File: src/rtl/sobel_pkg.sv
// Shared types and constants for the Sobel frame sequencer.
package sobel_pkg;

    typedef enum logic [1:0] {IDLE, FETCH, DRAIN, DONE} state_t;

    localparam int PIX_W  = 8;
    localparam int EDGE_W = 16;

    function automatic int frame_pixels(input int w, input int h);
        return w * h;
    endfunction

endpackage

File: src/rtl/sobel_raster_cnt.sv
// Raster-order row/column counter with a linear index and a last-pixel flag.
module sobel_raster_cnt
    import sobel_pkg::*;
#(
    parameter int IMG_W  = 64,
    parameter int IMG_H  = 64,
    parameter int ADDR_W = 12,
    parameter int ROW_W  = $clog2(IMG_H),
    parameter int COL_W  = $clog2(IMG_W)
) (
    input  logic              clk,
    input  logic              rst_n,
    input  logic              clr,
    input  logic              step,
    output logic [ROW_W-1:0]  row,
    output logic [COL_W-1:0]  col,
    output logic [ADDR_W-1:0] idx,
    output logic              last
);

    localparam logic [COL_W-1:0]  COL_MAX = COL_W'(IMG_W - 1);
    localparam logic [ADDR_W-1:0] IDX_MAX = ADDR_W'(frame_pixels(IMG_W, IMG_H) - 1);

    assign last = (idx == IDX_MAX);

    // The linear index runs alongside row/col so no multiplier is needed for addresses.
    always_ff @(posedge clk or negedge rst_n) begin
        if (!rst_n) begin
            row <= '0;
            col <= '0;
            idx <= '0;
        end else if (clr) begin
            row <= '0;
            col <= '0;
            idx <= '0;
        end else if (step) begin
            idx <= idx + 1'b1;
            if (col == COL_MAX) begin
                col <= '0;
                row <= row + 1'b1;
            end else begin
                col <= col + 1'b1;
            end
        end
    end

endmodule

File: src/rtl/sobel_frame_ctrl.sv
// Frame sequencer: raster-reads a source frame into the Sobel window and
// writes the interior edge map to the result RAM while counting edges.
module sobel_frame_ctrl
    import sobel_pkg::*;
#(
    parameter int IMG_W  = 64,
    parameter int IMG_H  = 64,
    parameter int ADDR_W = 12,
    parameter int CNT_W  = 12
) (
    input  logic              clk,
    input  logic              rst_n,
    input  logic              start,
    input  logic              abort,
    input  logic [EDGE_W-1:0] thr_in,
    output logic              src_rd_en,
    output logic [ADDR_W-1:0] src_rd_addr,
    input  logic [PIX_W-1:0]  src_rd_data,
    output logic [PIX_W-1:0]  pix_out,
    output logic              pix_valid,
    output logic              win_clr,
    output logic [EDGE_W-1:0] thr_cfg,
    input  logic              edge_bin,
    output logic              res_wr_en,
    output logic [ADDR_W-1:0] res_wr_addr,
    output logic              res_wr_data,
    output logic              busy,
    output logic              done,
    output logic [CNT_W-1:0]  edge_count
);

    localparam int ROW_W = $clog2(IMG_H);
    localparam int COL_W = $clog2(IMG_W);
    localparam logic [ADDR_W-1:0] CENTRE_OFS = ADDR_W'(IMG_W + 1);
    localparam logic [CNT_W-1:0]  CNT_MAX    = {CNT_W{1'b1}};

    state_t            state;
    logic              drain_cnt;
    logic [CNT_W-1:0]  run_cnt;
    logic [ROW_W-1:0]  rd_row, s1_row, s2_row;
    logic [COL_W-1:0]  rd_col, s1_col, s2_col;
    logic [ADDR_W-1:0] rd_idx, s1_idx, s2_addr;
    logic              rd_last, s1_valid, s2_valid;
    logic              accept, kill, cnt_step;

    assign accept   = (state == IDLE) && start;
    assign kill     = (state != IDLE) && abort;
    assign cnt_step = (state == FETCH) && !kill;

    sobel_raster_cnt #(
        .IMG_W (IMG_W),
        .IMG_H (IMG_H),
        .ADDR_W(ADDR_W),
        .ROW_W (ROW_W),
        .COL_W (COL_W)
    ) u_issue_cnt (
        .clk  (clk),
        .rst_n(rst_n),
        .clr  (accept),
        .step (cnt_step),
        .row  (rd_row),
        .col  (rd_col),
        .idx  (rd_idx),
        .last (rd_last)
    );

    assign src_rd_addr = rd_idx;

    // Two drain cycles let the final read reach the write stage before DONE.
    always_ff @(posedge clk or negedge rst_n) begin
        if (!rst_n) begin
            state      <= IDLE;
            src_rd_en  <= 1'b0;
            win_clr    <= 1'b0;
            thr_cfg    <= '0;
            busy       <= 1'b0;
            done       <= 1'b0;
            drain_cnt  <= 1'b0;
            edge_count <= '0;
        end else begin
            win_clr <= 1'b0;
            done    <= 1'b0;
            if (kill) begin
                state     <= IDLE;
                src_rd_en <= 1'b0;
                busy      <= 1'b0;
            end else begin
                case (state)
                    IDLE: begin
                        if (start) begin
                            state     <= FETCH;
                            src_rd_en <= 1'b1;
                            busy      <= 1'b1;
                            win_clr   <= 1'b1;
                            thr_cfg   <= thr_in;
                        end
                    end
                    FETCH: begin
                        if (rd_last) begin
                            state     <= DRAIN;
                            src_rd_en <= 1'b0;
                            drain_cnt <= 1'b0;
                        end
                    end
                    DRAIN: begin
                        if (drain_cnt) state <= DONE;
                        else           drain_cnt <= 1'b1;
                    end
                    DONE: begin
                        state      <= IDLE;
                        busy       <= 1'b0;
                        done       <= 1'b1;
                        edge_count <= run_cnt;
                    end
                    default: state <= IDLE;
                endcase
            end
        end
    end

    // The read coordinate travels with its valid so the write side never recounts.
    always_ff @(posedge clk or negedge rst_n) begin
        if (!rst_n) begin
            s1_valid <= 1'b0;
            s2_valid <= 1'b0;
            s1_row   <= '0;
            s1_col   <= '0;
            s1_idx   <= '0;
            s2_row   <= '0;
            s2_col   <= '0;
            s2_addr  <= '0;
            run_cnt  <= '0;
        end else begin
            s1_valid <= src_rd_en && !kill;
            s2_valid <= s1_valid && !kill;
            s1_row   <= rd_row;
            s1_col   <= rd_col;
            s1_idx   <= rd_idx;
            s2_row   <= s1_row;
            s2_col   <= s1_col;
            if (s1_valid) s2_addr <= s1_idx - CENTRE_OFS;
            if (accept)
                run_cnt <= '0;
            else if (res_wr_en && edge_bin && (run_cnt != CNT_MAX))
                run_cnt <= run_cnt + 1'b1;
        end
    end

    assign pix_valid = s1_valid;
    assign pix_out   = src_rd_data;

    // Windows whose bottom-right sits in row/col 0 or 1 straddle a border or a row wrap.
    assign res_wr_en   = s2_valid && (s2_row >= ROW_W'(2)) && (s2_col >= COL_W'(2));
    assign res_wr_addr = s2_addr;
    assign res_wr_data = edge_bin;

endmodule

File: config.mk
export PLATFORM = ihp-sg13g2
export DESIGN_NAME = sobel_frame_ctrl
export DESIGN_NICKNAME = d
export VERILOG_FILES = /design/src/rtl/sobel_pkg.sv /design/src/rtl/sobel_raster_cnt.sv /design/src/rtl/sobel_frame_ctrl.sv
export SDC_FILE = /design/constraint.sdc
export NUM_CORES = 1
export LEC_CHECK = 0
export ABC_AREA = 1
export BUFFER_PORTS_ARGS = -buffer_cell sg13g2_buf_2
export CAP_MARGIN = 20
export CORE_MARGIN = 20
export CORE_UTILIZATION = 23
export CTS_CLUSTER_SIZE = 7
export DETAILED_ROUTE_END_ITERATION = 8
export PLACE_DENSITY = 0.4
export SYNTH_ARGS = -nofsm -noshare
export SYNTH_HDL_FRONTEND = slang
export SYNTH_HIERARCHICAL = 1
export SYNTH_SLANG_ARGS = --single-unit
export TNS_END_PERCENT = 100
File: constraint.sdc
create_clock -name clk -period 2.05 [get_ports clk]
set_clock_uncertainty 0.2 [all_clocks]
set_input_delay 0.41 -clock clk [delete_from_list [all_inputs] [get_ports clk]]
set_output_delay 0.41 -clock clk [all_outputs]
set_load 0.01 [all_outputs]
==> reports/results.txt, run 1 <==
Worst r2r dst: res_wr_addr[11]
Number of gates resized after CTS: 0
Net switching power: 1.65 mW
Worst-path fanout max: 5
Count leader, synth: dfrbpq_1
Wirelength per Cell: 26.9 um
Share of cells above drive strength 1: 24.7%
Seq/Total Area, Yosys: 65.3%
Register share of total power: 48.0%
Final Instance Area: 0.0113 mm2
Mapped cell area: 0.00878 mm2
Period utilisation layout: 86.2%
Sw frac: 20.0%
H-tree depth: 5
Cell row count: 50
Final setup vio count: 0
Post-CTS setup buffers: 0
Num CTS Buffers: 49
Area leader, netlist: dfrbpq_1
Setup TNS Final: 0 ns
Critical Path AT: 1.81 ns
Core Area: 0.0368 mm2
DRT antenna net count: 0
Final WL: 16.6 mm
Comb pwr share: 13.0%
Yosys warnings: 4
Reg2reg setup slack: 0.28 ns
PnR worst setup slack: 0.283 ns
Total congestion overflow: 0
Clk slew on worst S/H paths: 0.02 ns
Initial detailed-routing violation count: 100
Hold-fix buffers, CTS: 10
Bufs and invs on worst path: 0
Most common flop cell mapped by yosys: dfrbpq_1
Post-synth top area share: 65.3%
Hold Path Class: reg2reg
Synth Register Bits: 117
RSZ-0062 raised after global routing: no
Outcome: finished with violations
DP Area: 0.00958 mm2
Top post-synthesis cells by area: dfrbpq_1, mux2_1, nand2_1
Worst-Margin Slew: 0.265 ns
CTS tree: done
Top delay family on crit path: simple AND/OR/NAND/NOR gates
Crit. Startpoint: s1_idx[1]
Setup CP Type: reg2reg
Power Density: 730 mW/mm2
Hold Path Depth: 0
Final hold viol count: 0
Max-cap violation count: 0
Die W: 235 um
Critical Path RT: 2.10 ns
Slew HR: 89.5%
Clock power share: 39.0%
Initial antenna violation count: 0
Largest net degree at the start of global routing: 17
# Taps: 0
Reg2Reg Depth: 11
Post-synth net total: 481
Max stage delay on crit path: 0.20 ns
Root Buffer: buf_8
Failing checks: max-fanout violations
Clock Latency Late Sink: 0.36 ns
Synth-to-layout area growth: 28.7%
GPL Wtd Cong: 0.483
Slew Limit Fails: 0
Max VDD drop: 12.4 mV
Vias in the first global route: 3930
Mean Syn Cell Area: 19.4 um2
Final core occ: 30.7%
Minimum clock period: 1.77 ns
Global-route wire length before repair: 26.5 mm
Pre-CTS WS: 0.265 ns
Fmax: 566 MHz
Int Pwr: 6.61 mW
Final nets: 639
Die height: 235 um
Post-DR vias/cell: 5.66
Worst hold slack: 0.000979 ns
# IOs: 96
Hold Path Origin: u_issue_cnt/row[3]
Max clock buf depth: 3
Yosys cell types: 29
LEAKAGE: 1670 nW
Initial core utilization: 23.8%
DRC Markers: 0
Cells after Synth: 452
Ant. Diodes: 0
Port Buffers: 79
Reg2reg start: s1_idx[1]
Startpoint Class: flip-flop
Worst path slowest cell: dfrbpq_1
DP HPWL: 12.3 mm
Pins over their fanout limit: 1
First-pass iteration count of the detailed router: 4
CTS sink count: 117
Critical path cell sequence: nor3_1, nand2b_1, nor2_1, nand2b_1, nand2_1, nand2_1, nor2_1, nand3_1, nand2b_1, nand3_1, nand2_1
Detailed-route via count: 3503
Full die area: 0.0554 mm2
List of most frequent post-synthesis cells: dfrbpq_1, nand2_1, nor2_1
Setup crit end kind: flip-flop
Hold Crit Endpoint: s1_row[3]
Tot GR Track Use: 4.21%
-- power groups by stage --
stage / registers [mW] / clock network, mW / logic (mW)
after global placement: 3.98 / 0 / 1.05
after detailed placement: 3.99 / 0 / 1.06
final: 3.96 / 3.22 / 1.08
after floorplan: 4.00 / 0 / 0.565
after CTS: 3.97 / 3.28 / 1.11
after global routing: 4.01 / 3.41 / 1.22
-- metrics by stage --
stage                     std cells  total power [mW]
after global routing            619              8.64
after CTS                       619              8.36
after detailed placement        549              5.05
final                           619              8.26
after global placement          549              5.04
after floorplan                 452              4.56
-- kinds of logic after synthesis --
group,count (synthesis),synth area share (%)
AND/OR/NAND/NOR,186,18.0
flip-flops,117,65.3
buffers and inverters,71,5.76
AO/OA/AOI/OAI,50,5.51
multiplexers,20,4.13
XOR/XNOR,8,1.32
-- placed cells by master (no fill, tap or decap), types with 4 or more instances in the layout --
master	netlist	final
nor3_1	22	22
nor3_2	4	4
dfrbpq_1	117	117
nand4_1	7	7
mux2_1	20	20
and2_1	6	6
nand2b_1	4	4
nor2b_1	7	7
buf_2	2	83
buf_8	3	33
dlygate4sd3_1	0	10
buf_1	15	35
buf_16	0	16
nand2_2	10	10
a22oi_1	5	5
xnor2_1	6	6
nand2_1	50	50
o21ai_1	24	24
nor2_1	48	48
a21oi_1	17	17
nand3_1	24	24
inv_1	46	57
-- registers in the layout, indices dropped and copies added (netlist names), 6 cells and up --
name,cells
s1_idx,12
run_cnt,12
u_issue_cnt/col,6
res_wr_addr,12
thr_cfg,16
u_issue_cnt/idx,12
u_issue_cnt/row,6
edge_count,12
-- worst max path at each step --
stage                    endpoint  cells past startpoint
6_report          res_wr_addr[11]                     11
5_1_grt           res_wr_addr[11]                     11
4_1_cts           res_wr_addr[11]                     11
3_5_place_dp   u_issue_cnt/row[2]                     10
3_3_place_gp   u_issue_cnt/row[5]                     10
2_1_floorplan  u_issue_cnt/row[2]                      9
-- worst register-to-register path, stage delays in order (launching register included) --
cell and delay, ns:
dfrbpq_1 0.20, nor3_1 0.20, nand2b_1 0.12, nor2_1 0.14, nand2b_1 0.11, nand2_1 0.08
nand2_1 0.07, nor2_1 0.17, nand3_1 0.16, nand2b_1 0.07, nand3_1 0.09, nand2_1 0.05
-- per-layer routing --
layer   GRT usage, %  routed length (um)  vias up
Metal5             0                   0        -
Metal3          7.19                7730       28
Metal2          9.93                8750     1570
Metal4       0.00792                 155        0
Metal1             -                   -     1905
-- final cells by class --
cell class / instances / area, um2
clock buffers: 49 / 1500
clock inverters: 11 / 59.9
fillers: 2412 / 25500
inverters: 49 / 279
multi-input cells: 264 / 2540
flip-flops and latches: 117 / 5730
repair buffers: 129 / 1180
Power figures use the tool's default switching activity.
==> inputs of run 2 (changes only) <==
--- a/config.mk
+++ b/config.mk
@@ -6,13 +6,13 @@
 export NUM_CORES = 1
 export LEC_CHECK = 0
 export ABC_AREA = 1
-export BUFFER_PORTS_ARGS = -buffer_cell sg13g2_buf_2
 export CAP_MARGIN = 20
 export CORE_MARGIN = 20
 export CORE_UTILIZATION = 23
 export CTS_CLUSTER_SIZE = 7
 export DETAILED_ROUTE_END_ITERATION = 8
-export PLACE_DENSITY = 0.4
+export DONT_BUFFER_PORTS = 1
+export PLACE_DENSITY = 0.37
 export SYNTH_ARGS = -nofsm -noshare
 export SYNTH_HDL_FRONTEND = slang
 export SYNTH_HIERARCHICAL = 1
==> reports/results.txt, run 2 (synthesis results as in run 1) <==
Outcome: finished with violations (unchanged)
Failing checks: negative hold slack, max-fanout violations (was max-fanout violations)
Startpoint Class: flip-flop (unchanged)
LEAKAGE: 1710 nW (was 1670 nW)
Critical path cell sequence: nand2_2, nor3_2, nand4_1, nor3_2, nand4_1, nand2_2, buf_1, nand3_1, nand2_1 (was nor3_1, nand2b_1, nor2_1, nand2b_1, nand2_1, nand2_1, nor2_1, nand3_1, nand2b_1, nand3_1, nand2_1)
Port Buffers: 0 (was 79)
Final WL: 15.8 mm (was 16.6 mm)
Slew HR: 87.5% (was 89.5%)
Hold Path Class: in2async (was reg2reg)
Ant. Diodes: 0 (unchanged)
Max VDD drop: 23.4 mV (was 12.4 mV)
Fmax: 577 MHz (was 566 MHz)
Critical Path AT: 1.77 ns (was 1.81 ns)
DP HPWL: 10.8 mm (was 12.3 mm)
Worst r2r dst: run_cnt[7] (was res_wr_addr[11])
Root Buffer: buf_8 (unchanged)
Power Density: 748 mW/mm2 (was 730 mW/mm2)
Worst-Margin Slew: 0.313 ns (was 0.265 ns)
Share of cells above drive strength 1: 13.2% (was 24.7%)
Reg2Reg Depth: 9 (was 11)
Max clock buf depth: 3 (unchanged)
Metal4 routed WL: 98 um (was 155 um)
CTS tree: done (unchanged)
Critical Path RT: 2.09 ns (was 2.10 ns)
Crit. path cell count: 9 (was 11)
CTS sink count: 117 (unchanged)
First-pass iteration count of the detailed router: 4 (unchanged)
H-tree depth: 5 (unchanged)
Worst-path fanout max: 8 (was 5)
Final hold viol count: 28 (was 0)
DRT antenna net count: 0 (unchanged)
Vias in the first global route: 3484 (was 3930)
Comb pwr share: 9.2% (was 13.0%)
Setup TNS Final: 0 ns (unchanged)
Max stage delay on crit path: 0.23 ns (was 0.20 ns)
Period utilisation layout: 84.6% (was 86.2%)
Num CTS Buffers: 49 (unchanged)
Worst path slowest cell: dfrbpq_1 (unchanged)
DRT Metal2 WL: 7.95 mm (was 8.75 mm)
RSZ-0062 raised after global routing: no (unchanged)
Tot GR Track Use: 3.93% (was 4.21%)
Full die area: 0.0554 mm2 (unchanged)
Int Pwr: 6.46 mW (was 6.61 mW)
Largest net degree at the start of global routing: 118 (was 17)
Final nets: 558 (was 639)
Setup CP Type: reg2reg (unchanged)
Post-DR vias/cell: 6.02 (was 5.66)
Initial detailed-routing violation count: 74 (was 100)
Register share of total power: 50.8% (was 48.0%)
Total congestion overflow: 0 (unchanged)
Die height: 235 um (unchanged)
Net switching power: 1.56 mW (was 1.65 mW)
Commonest non-fill, non-tap cells in the layout: dfrbpq_1, inv_1, nand2_1 (was dfrbpq_1, buf_2, inv_1)
Clock power share: 40.1% (was 39.0%)
Core Area: 0.0368 mm2 (unchanged)
Crit. Startpoint: run_cnt[0] (was s1_idx[1])
Max-cap violation count: 0 (unchanged)
Reg2reg setup slack: 0.32 ns (was 0.28 ns)
Most common cell after layout, fill and taps aside: dfrbpq_1 (unchanged)
Worst hold slack: -0.0339 ns (was 0.000979 ns)
Initial core utilization: 23.8% (unchanged)
Detailed-route via count: 3238 (was 3503)
Final Instance Area: 0.0107 mm2 (was 0.0113 mm2)
Crit path to: run_cnt[7] (was res_wr_addr[11])
Reg2reg start: run_cnt[0] (was s1_idx[1])
Slew Limit Fails: 0 (unchanged)
Bufs and invs on worst path: 1 (was 0)
Largest register FFs: 16 (unchanged)
Clock Latency Late Sink: 0.36 ns (about the same)
Die W: 235 um (unchanged)
Initial antenna violation count: 0 (unchanged)
Filler instances: 2404 (was 2412)
Final setup vio count: 0 (unchanged)
Number of gates resized after CTS: 0 (unchanged)
Sw frac: 19.5% (was 20.0%)
Cell row count: 50 (unchanged)
# Taps: 0 (unchanged)
Reg with most FFs: thr_cfg (unchanged)
DRC Markers: 0 (unchanged)
Clk slew on worst S/H paths: 0.02 ns (about the same)
DP Area: 0.00871 mm2 (was 0.00958 mm2)
Minimum clock period: 1.73 ns (was 1.77 ns)
# IOs: 96 (unchanged)
Synth-to-layout area growth: 22.0% (was 28.7%)
Setup crit end kind: flip-flop (unchanged)
GPL Wtd Cong: 0.485 (was 0.483)
Top delay family on crit path: simple AND/OR/NAND/NOR gates (unchanged)
Wirelength per Cell: 29.4 um (was 26.9 um)
Global-route wire length before repair: 24.3 mm (was 26.5 mm)
Metal3 Wirelength: 7.76 mm (was 7.73 mm)
Pins over their fanout limit: 1 (unchanged)
run 2: worst min-delay path by stage:
stage / startpoint / endpoint / depth (start not counted)
global placement: s1_col[4] / s2_col[4] / 0
floorplan: s1_col[1] / s2_col[1] / 0
global route: rst_n / edge_count[2] / 0
finish: rst_n / edge_count[2] / 0
CTS: rst_n / edge_count[2] / 0
detailed placement: s1_col[4] / s2_col[4] / 0
run 2: cell type report:
class,count,area [um2],share of cell area (%)
repair buffers,48,597,5.57
clock buffers,49,1500,14.0
multi-input cells,264,2540,23.7
clock inverters,11,59.9,0.559
inverters,49,279,2.61
flip-flops and latches,117,5730,53.5
run 2: worst reg2reg max path, stage by stage (launching register included):
cell and delay [ns]:
dfrbpq_1 0.23, nand2_2 0.08, nor3_2 0.13, nand4_1 0.23, nor3_2 0.13, nand4_1 0.17, nand2_2 0.14, buf_1 0.16
nand3_1 0.09, nand2_1 0.05
run 2: power by group through the flow:
stage / logic, mW / registers, mW / clock network (mW)
floorplan: 0.565 / 4.00 / 0
global placement: 0.671 / 4.12 / 0
detailed placement: 0.686 / 4.12 / 0
CTS: 0.753 / 4.10 / 3.27
global route: 0.839 / 4.13 / 3.39
finish: 0.735 / 4.07 / 3.21
run 2: per-layer routing:
layer | global-route usage, % | share of wire, % | vias up
Metal4 | 0.00792 | 0.62 | 0
Metal5 | 0 | 0 | -
Metal2 | 9.01 | 50 | 1483
Metal1 | - | - | 1736
Metal3 | 6.89 | 49 | 19
run 2: metrics by stage:
step                instances  power (mW)  hold WS (ns)  util [%]  setup WS (ns)
global route              538        8.36        0.0141      29.1          0.113
floorplan                 452        4.56       -0.0164         -          0.474
detailed placement        451        4.80       -0.0158      23.7          0.300
finish                    538        8.02       -0.0339      29.1          0.316
global placement          451        4.79       -0.0149      23.7          0.334
CTS                       538        8.12       0.00599      29.1          0.318
run 2: what timing repair did:
action	CTS	global route
hold endpoints to repair	27	0
hold buffers	27	0
setup endpoints to repair	0	0
setup buffers	0	0
==> inputs of run 3 (changes only) <==
--- a/config.mk
+++ b/config.mk
@@ -12,7 +12,7 @@
 export CTS_CLUSTER_SIZE = 7
 export DETAILED_ROUTE_END_ITERATION = 8
 export DONT_BUFFER_PORTS = 1
-export PLACE_DENSITY = 0.37
+export PLACE_DENSITY = 0.38
 export SYNTH_ARGS = -nofsm -noshare
 export SYNTH_HDL_FRONTEND = slang
 export SYNTH_HIERARCHICAL = 1
==> constraint.sdc (replaced) <==
create_clock -name clk -period 1.5 [get_ports clk]
set_clock_uncertainty 0.2 [all_clocks]
set_input_delay 0.3 -clock clk [delete_from_list [all_inputs] [get_ports clk]]
set_output_delay 0.3 -clock clk [all_outputs]
set_load 0.01 [all_outputs]
==> reports/results.txt, run 3 (synthesis results as in run 1) <==
Outcome: finished with violations (unchanged)
Failing checks: negative hold slack, max-fanout violations (unchanged)
Max VDD drop: 7.91 mV (was 23.4 mV)
Critical Path AT: 0.99 ns (was 1.77 ns)
Slew HR: 89.9% (was 87.5%)
Worst-Margin Slew: 0.253 ns (was 0.313 ns)
Initial core utilization: 23.8% (unchanged)
Total congestion overflow: 0 (unchanged)
Global-route wire length before repair: 26.0 mm (was 24.3 mm)
First-pass iteration count of the detailed router: 4 (unchanged)
Pre-CTS WS: 0.00590 ns (was 0.300 ns)
Top delay family on crit path: buffers and inverters (was simple AND/OR/NAND/NOR gates)
Worst path slowest cell: a221oi_1 (was dfrbpq_1)
Share of cells above drive strength 1: 17.0% (was 13.2%)
Reg with most FFs: thr_cfg (unchanged)
Dpl cells: 493 (was 451)
CTS tree: done (unchanged)
DP Area: 0.00907 mm2 (was 0.00871 mm2)
Worst-path fanout max: 2 (was 8)
CTS sink count: 117 (unchanged)
Synth-to-layout area growth: 28.9% (was 22.0%)
Bufs and invs on worst path: 2 (was 1)
# Taps: 0 (unchanged)
Reg2reg start: run_cnt[0] (unchanged)
Critical path cell sequence: nor3_2, a221oi_1, buf_2, buf_8 (was nand2_2, nor3_2, nand4_1, nor3_2, nand4_1, nand2_2, buf_1, nand3_1, nand2_1)
Port Buffers: 0 (unchanged)
Reg2Reg Depth: 10 (was 9)
Core Area: 0.0368 mm2 (unchanged)
DRT antenna net count: 0 (unchanged)
Most common cell after layout, fill and taps aside: dfrbpq_1 (unchanged)
Post-DR vias/cell: 5.82 (was 6.02)
Setup crit end kind: output pin (was flip-flop)
Worst hold slack: -0.121 ns (was -0.0339 ns)
Cell row count: 50 (unchanged)
Hold Path Class: in2async (unchanged)
Tot GR Track Use: 4.20% (was 3.93%)
Vias in the first global route: 3771 (was 3484)
Final nets: 615 (was 558)
Period utilisation layout: 99.2%
Commonest non-fill, non-tap cells in the layout: dfrbpq_1, buf_1, inv_1 (was dfrbpq_1, inv_1, nand2_1)
GPL Wtd Cong: 0.481 (was 0.485)
Full die area: 0.0554 mm2 (unchanged)
Die height: 235 um (unchanged)
Ant. Diodes: 0 (unchanged)
Max-cap violation count: 0 (unchanged)
Final hold viol count: 95 (was 28)
Clock Latency Late Sink: 0.36 ns (about the same)
Filler instances: 2427 (was 2404)
Root Buffer: buf_8 (unchanged)
Reg2reg setup slack: 0.06 ns (was 0.32 ns)
Num CTS Buffers: 49 (unchanged)
Startpoint Class: flip-flop (unchanged)
H-tree depth: 5 (unchanged)
DP HPWL: 11.5 mm (was 10.8 mm)
Final Instance Count excl. Fillers: 595 (was 538)
Setup CP Type: reg2out (was reg2reg)
Fmax: 672 MHz
Detailed-route via count: 3465 (was 3238)
Critical Path RT: 1.00 ns (was 2.09 ns)
Clk slew on worst S/H paths: 0.02 ns (about the same)
Final setup vio count: 0 (unchanged)
# IOs: 96 (unchanged)
Largest register FFs: 16 (unchanged)
Minimum clock period: 1.49 ns
Slew Limit Fails: 0 (unchanged)
Wirelength per Cell: 28.9 um (was 29.4 um)
Die W: 235 um (unchanged)
Max clock buf depth: 3 (unchanged)
PnR worst setup slack: 0.0118 ns (was 0.316 ns)
RSZ-0062 raised after global routing: yes (was no)
Max stage delay on crit path: 0.19 ns (was 0.23 ns)
Largest net degree at the start of global routing: 97 (was 118)
DRC Markers: 0 (unchanged)
Crit. Startpoint: s2_col[5] (was run_cnt[0])
Pins over their fanout limit: 1 (unchanged)
Final WL: 17.2 mm (was 15.8 mm)
Initial detailed-routing violation count: 83 (was 74)
LEAKAGE: 1670 nW (was 1710 nW)
Initial antenna violation count: 0 (unchanged)
Final Instance Area: 0.0113 mm2 (was 0.0107 mm2)
Worst r2r dst: run_cnt[7] (unchanged)
Power Density: 987 mW/mm2 (was 748 mW/mm2)
## run 3: worst reg2reg max path: stages, from the launching register on
cell and delay (ns):
dfrbpq_2 0.18, nand2_2 0.06, nor3_2 0.09, nand4_1 0.10, buf_2 0.11, nor3_2 0.08
nand4_1 0.17, nand2_2 0.12, nand2_2 0.11, nand2_1 0.06, nand2_1 0.05
## run 3: per-stage QoR
step | total power, mW | TNS, ns | util, %
floorplan | 6.24 | -0.201 | -
CTS | 11.2 | -0.0274 | 30.2
detailed placement | 6.67 | 0 | 24.6
global placement | 6.66 | 0 | 24.6
global route | 11.6 | -0.581 | 30.7
finish | 11.2 | 0 | 30.7
## run 3: power breakdown
part           switching (mW)  total, mW  internal, mW
clock network            1.24       4.41          3.18
registers               0.378       5.54          5.16
logic                   0.621       1.21         0.593
## run 3: cell type report
class	instances	area, um2	share of cell area (%)
clock inverters	11	59.9	0.529
inverters	49	281	2.48
flip-flops and latches	117	5740	50.6
clock buffers	49	1500	13.3
repair buffers	105	1140	10.0
multi-input cells	264	2610	23.0
## run 3: repair_timing
action / in CTS / in global routing
endpoints found under the hold margin: 49 / 1
gates cloned: 0 / 0
setup buffers: 3 / 9
pin swaps: 3 / 10
endpoints found under the setup margin: 2 / 22
hold buffers: 27 / 1
gates resized for setup: 4 / 21
## run 3: worst max-delay path by stage
stage / endpoint / depth (start not counted) / slack (ns)
after detailed placement: res_wr_addr[11] / 11 / 0.006
after CTS: res_wr_en / 4 / -0.03
after global routing: res_wr_en / 4 / -0.09
final: res_wr_en / 4 / 0.01
after global placement: res_wr_addr[9] / 10 / 0.01
after floorplan: run_cnt[9] / 9 / -0.03
## run 3: per-layer routing
layer | wire [um] | GRT usage [%] | vias up
Metal3 | 8300 | 7.42 | 11
Metal2 | 8860 | 9.58 | 1597
Metal4 | 19 | 0.0158 | 0
Metal5 | 0 | 0 | -
Metal1 | - | - | 1857
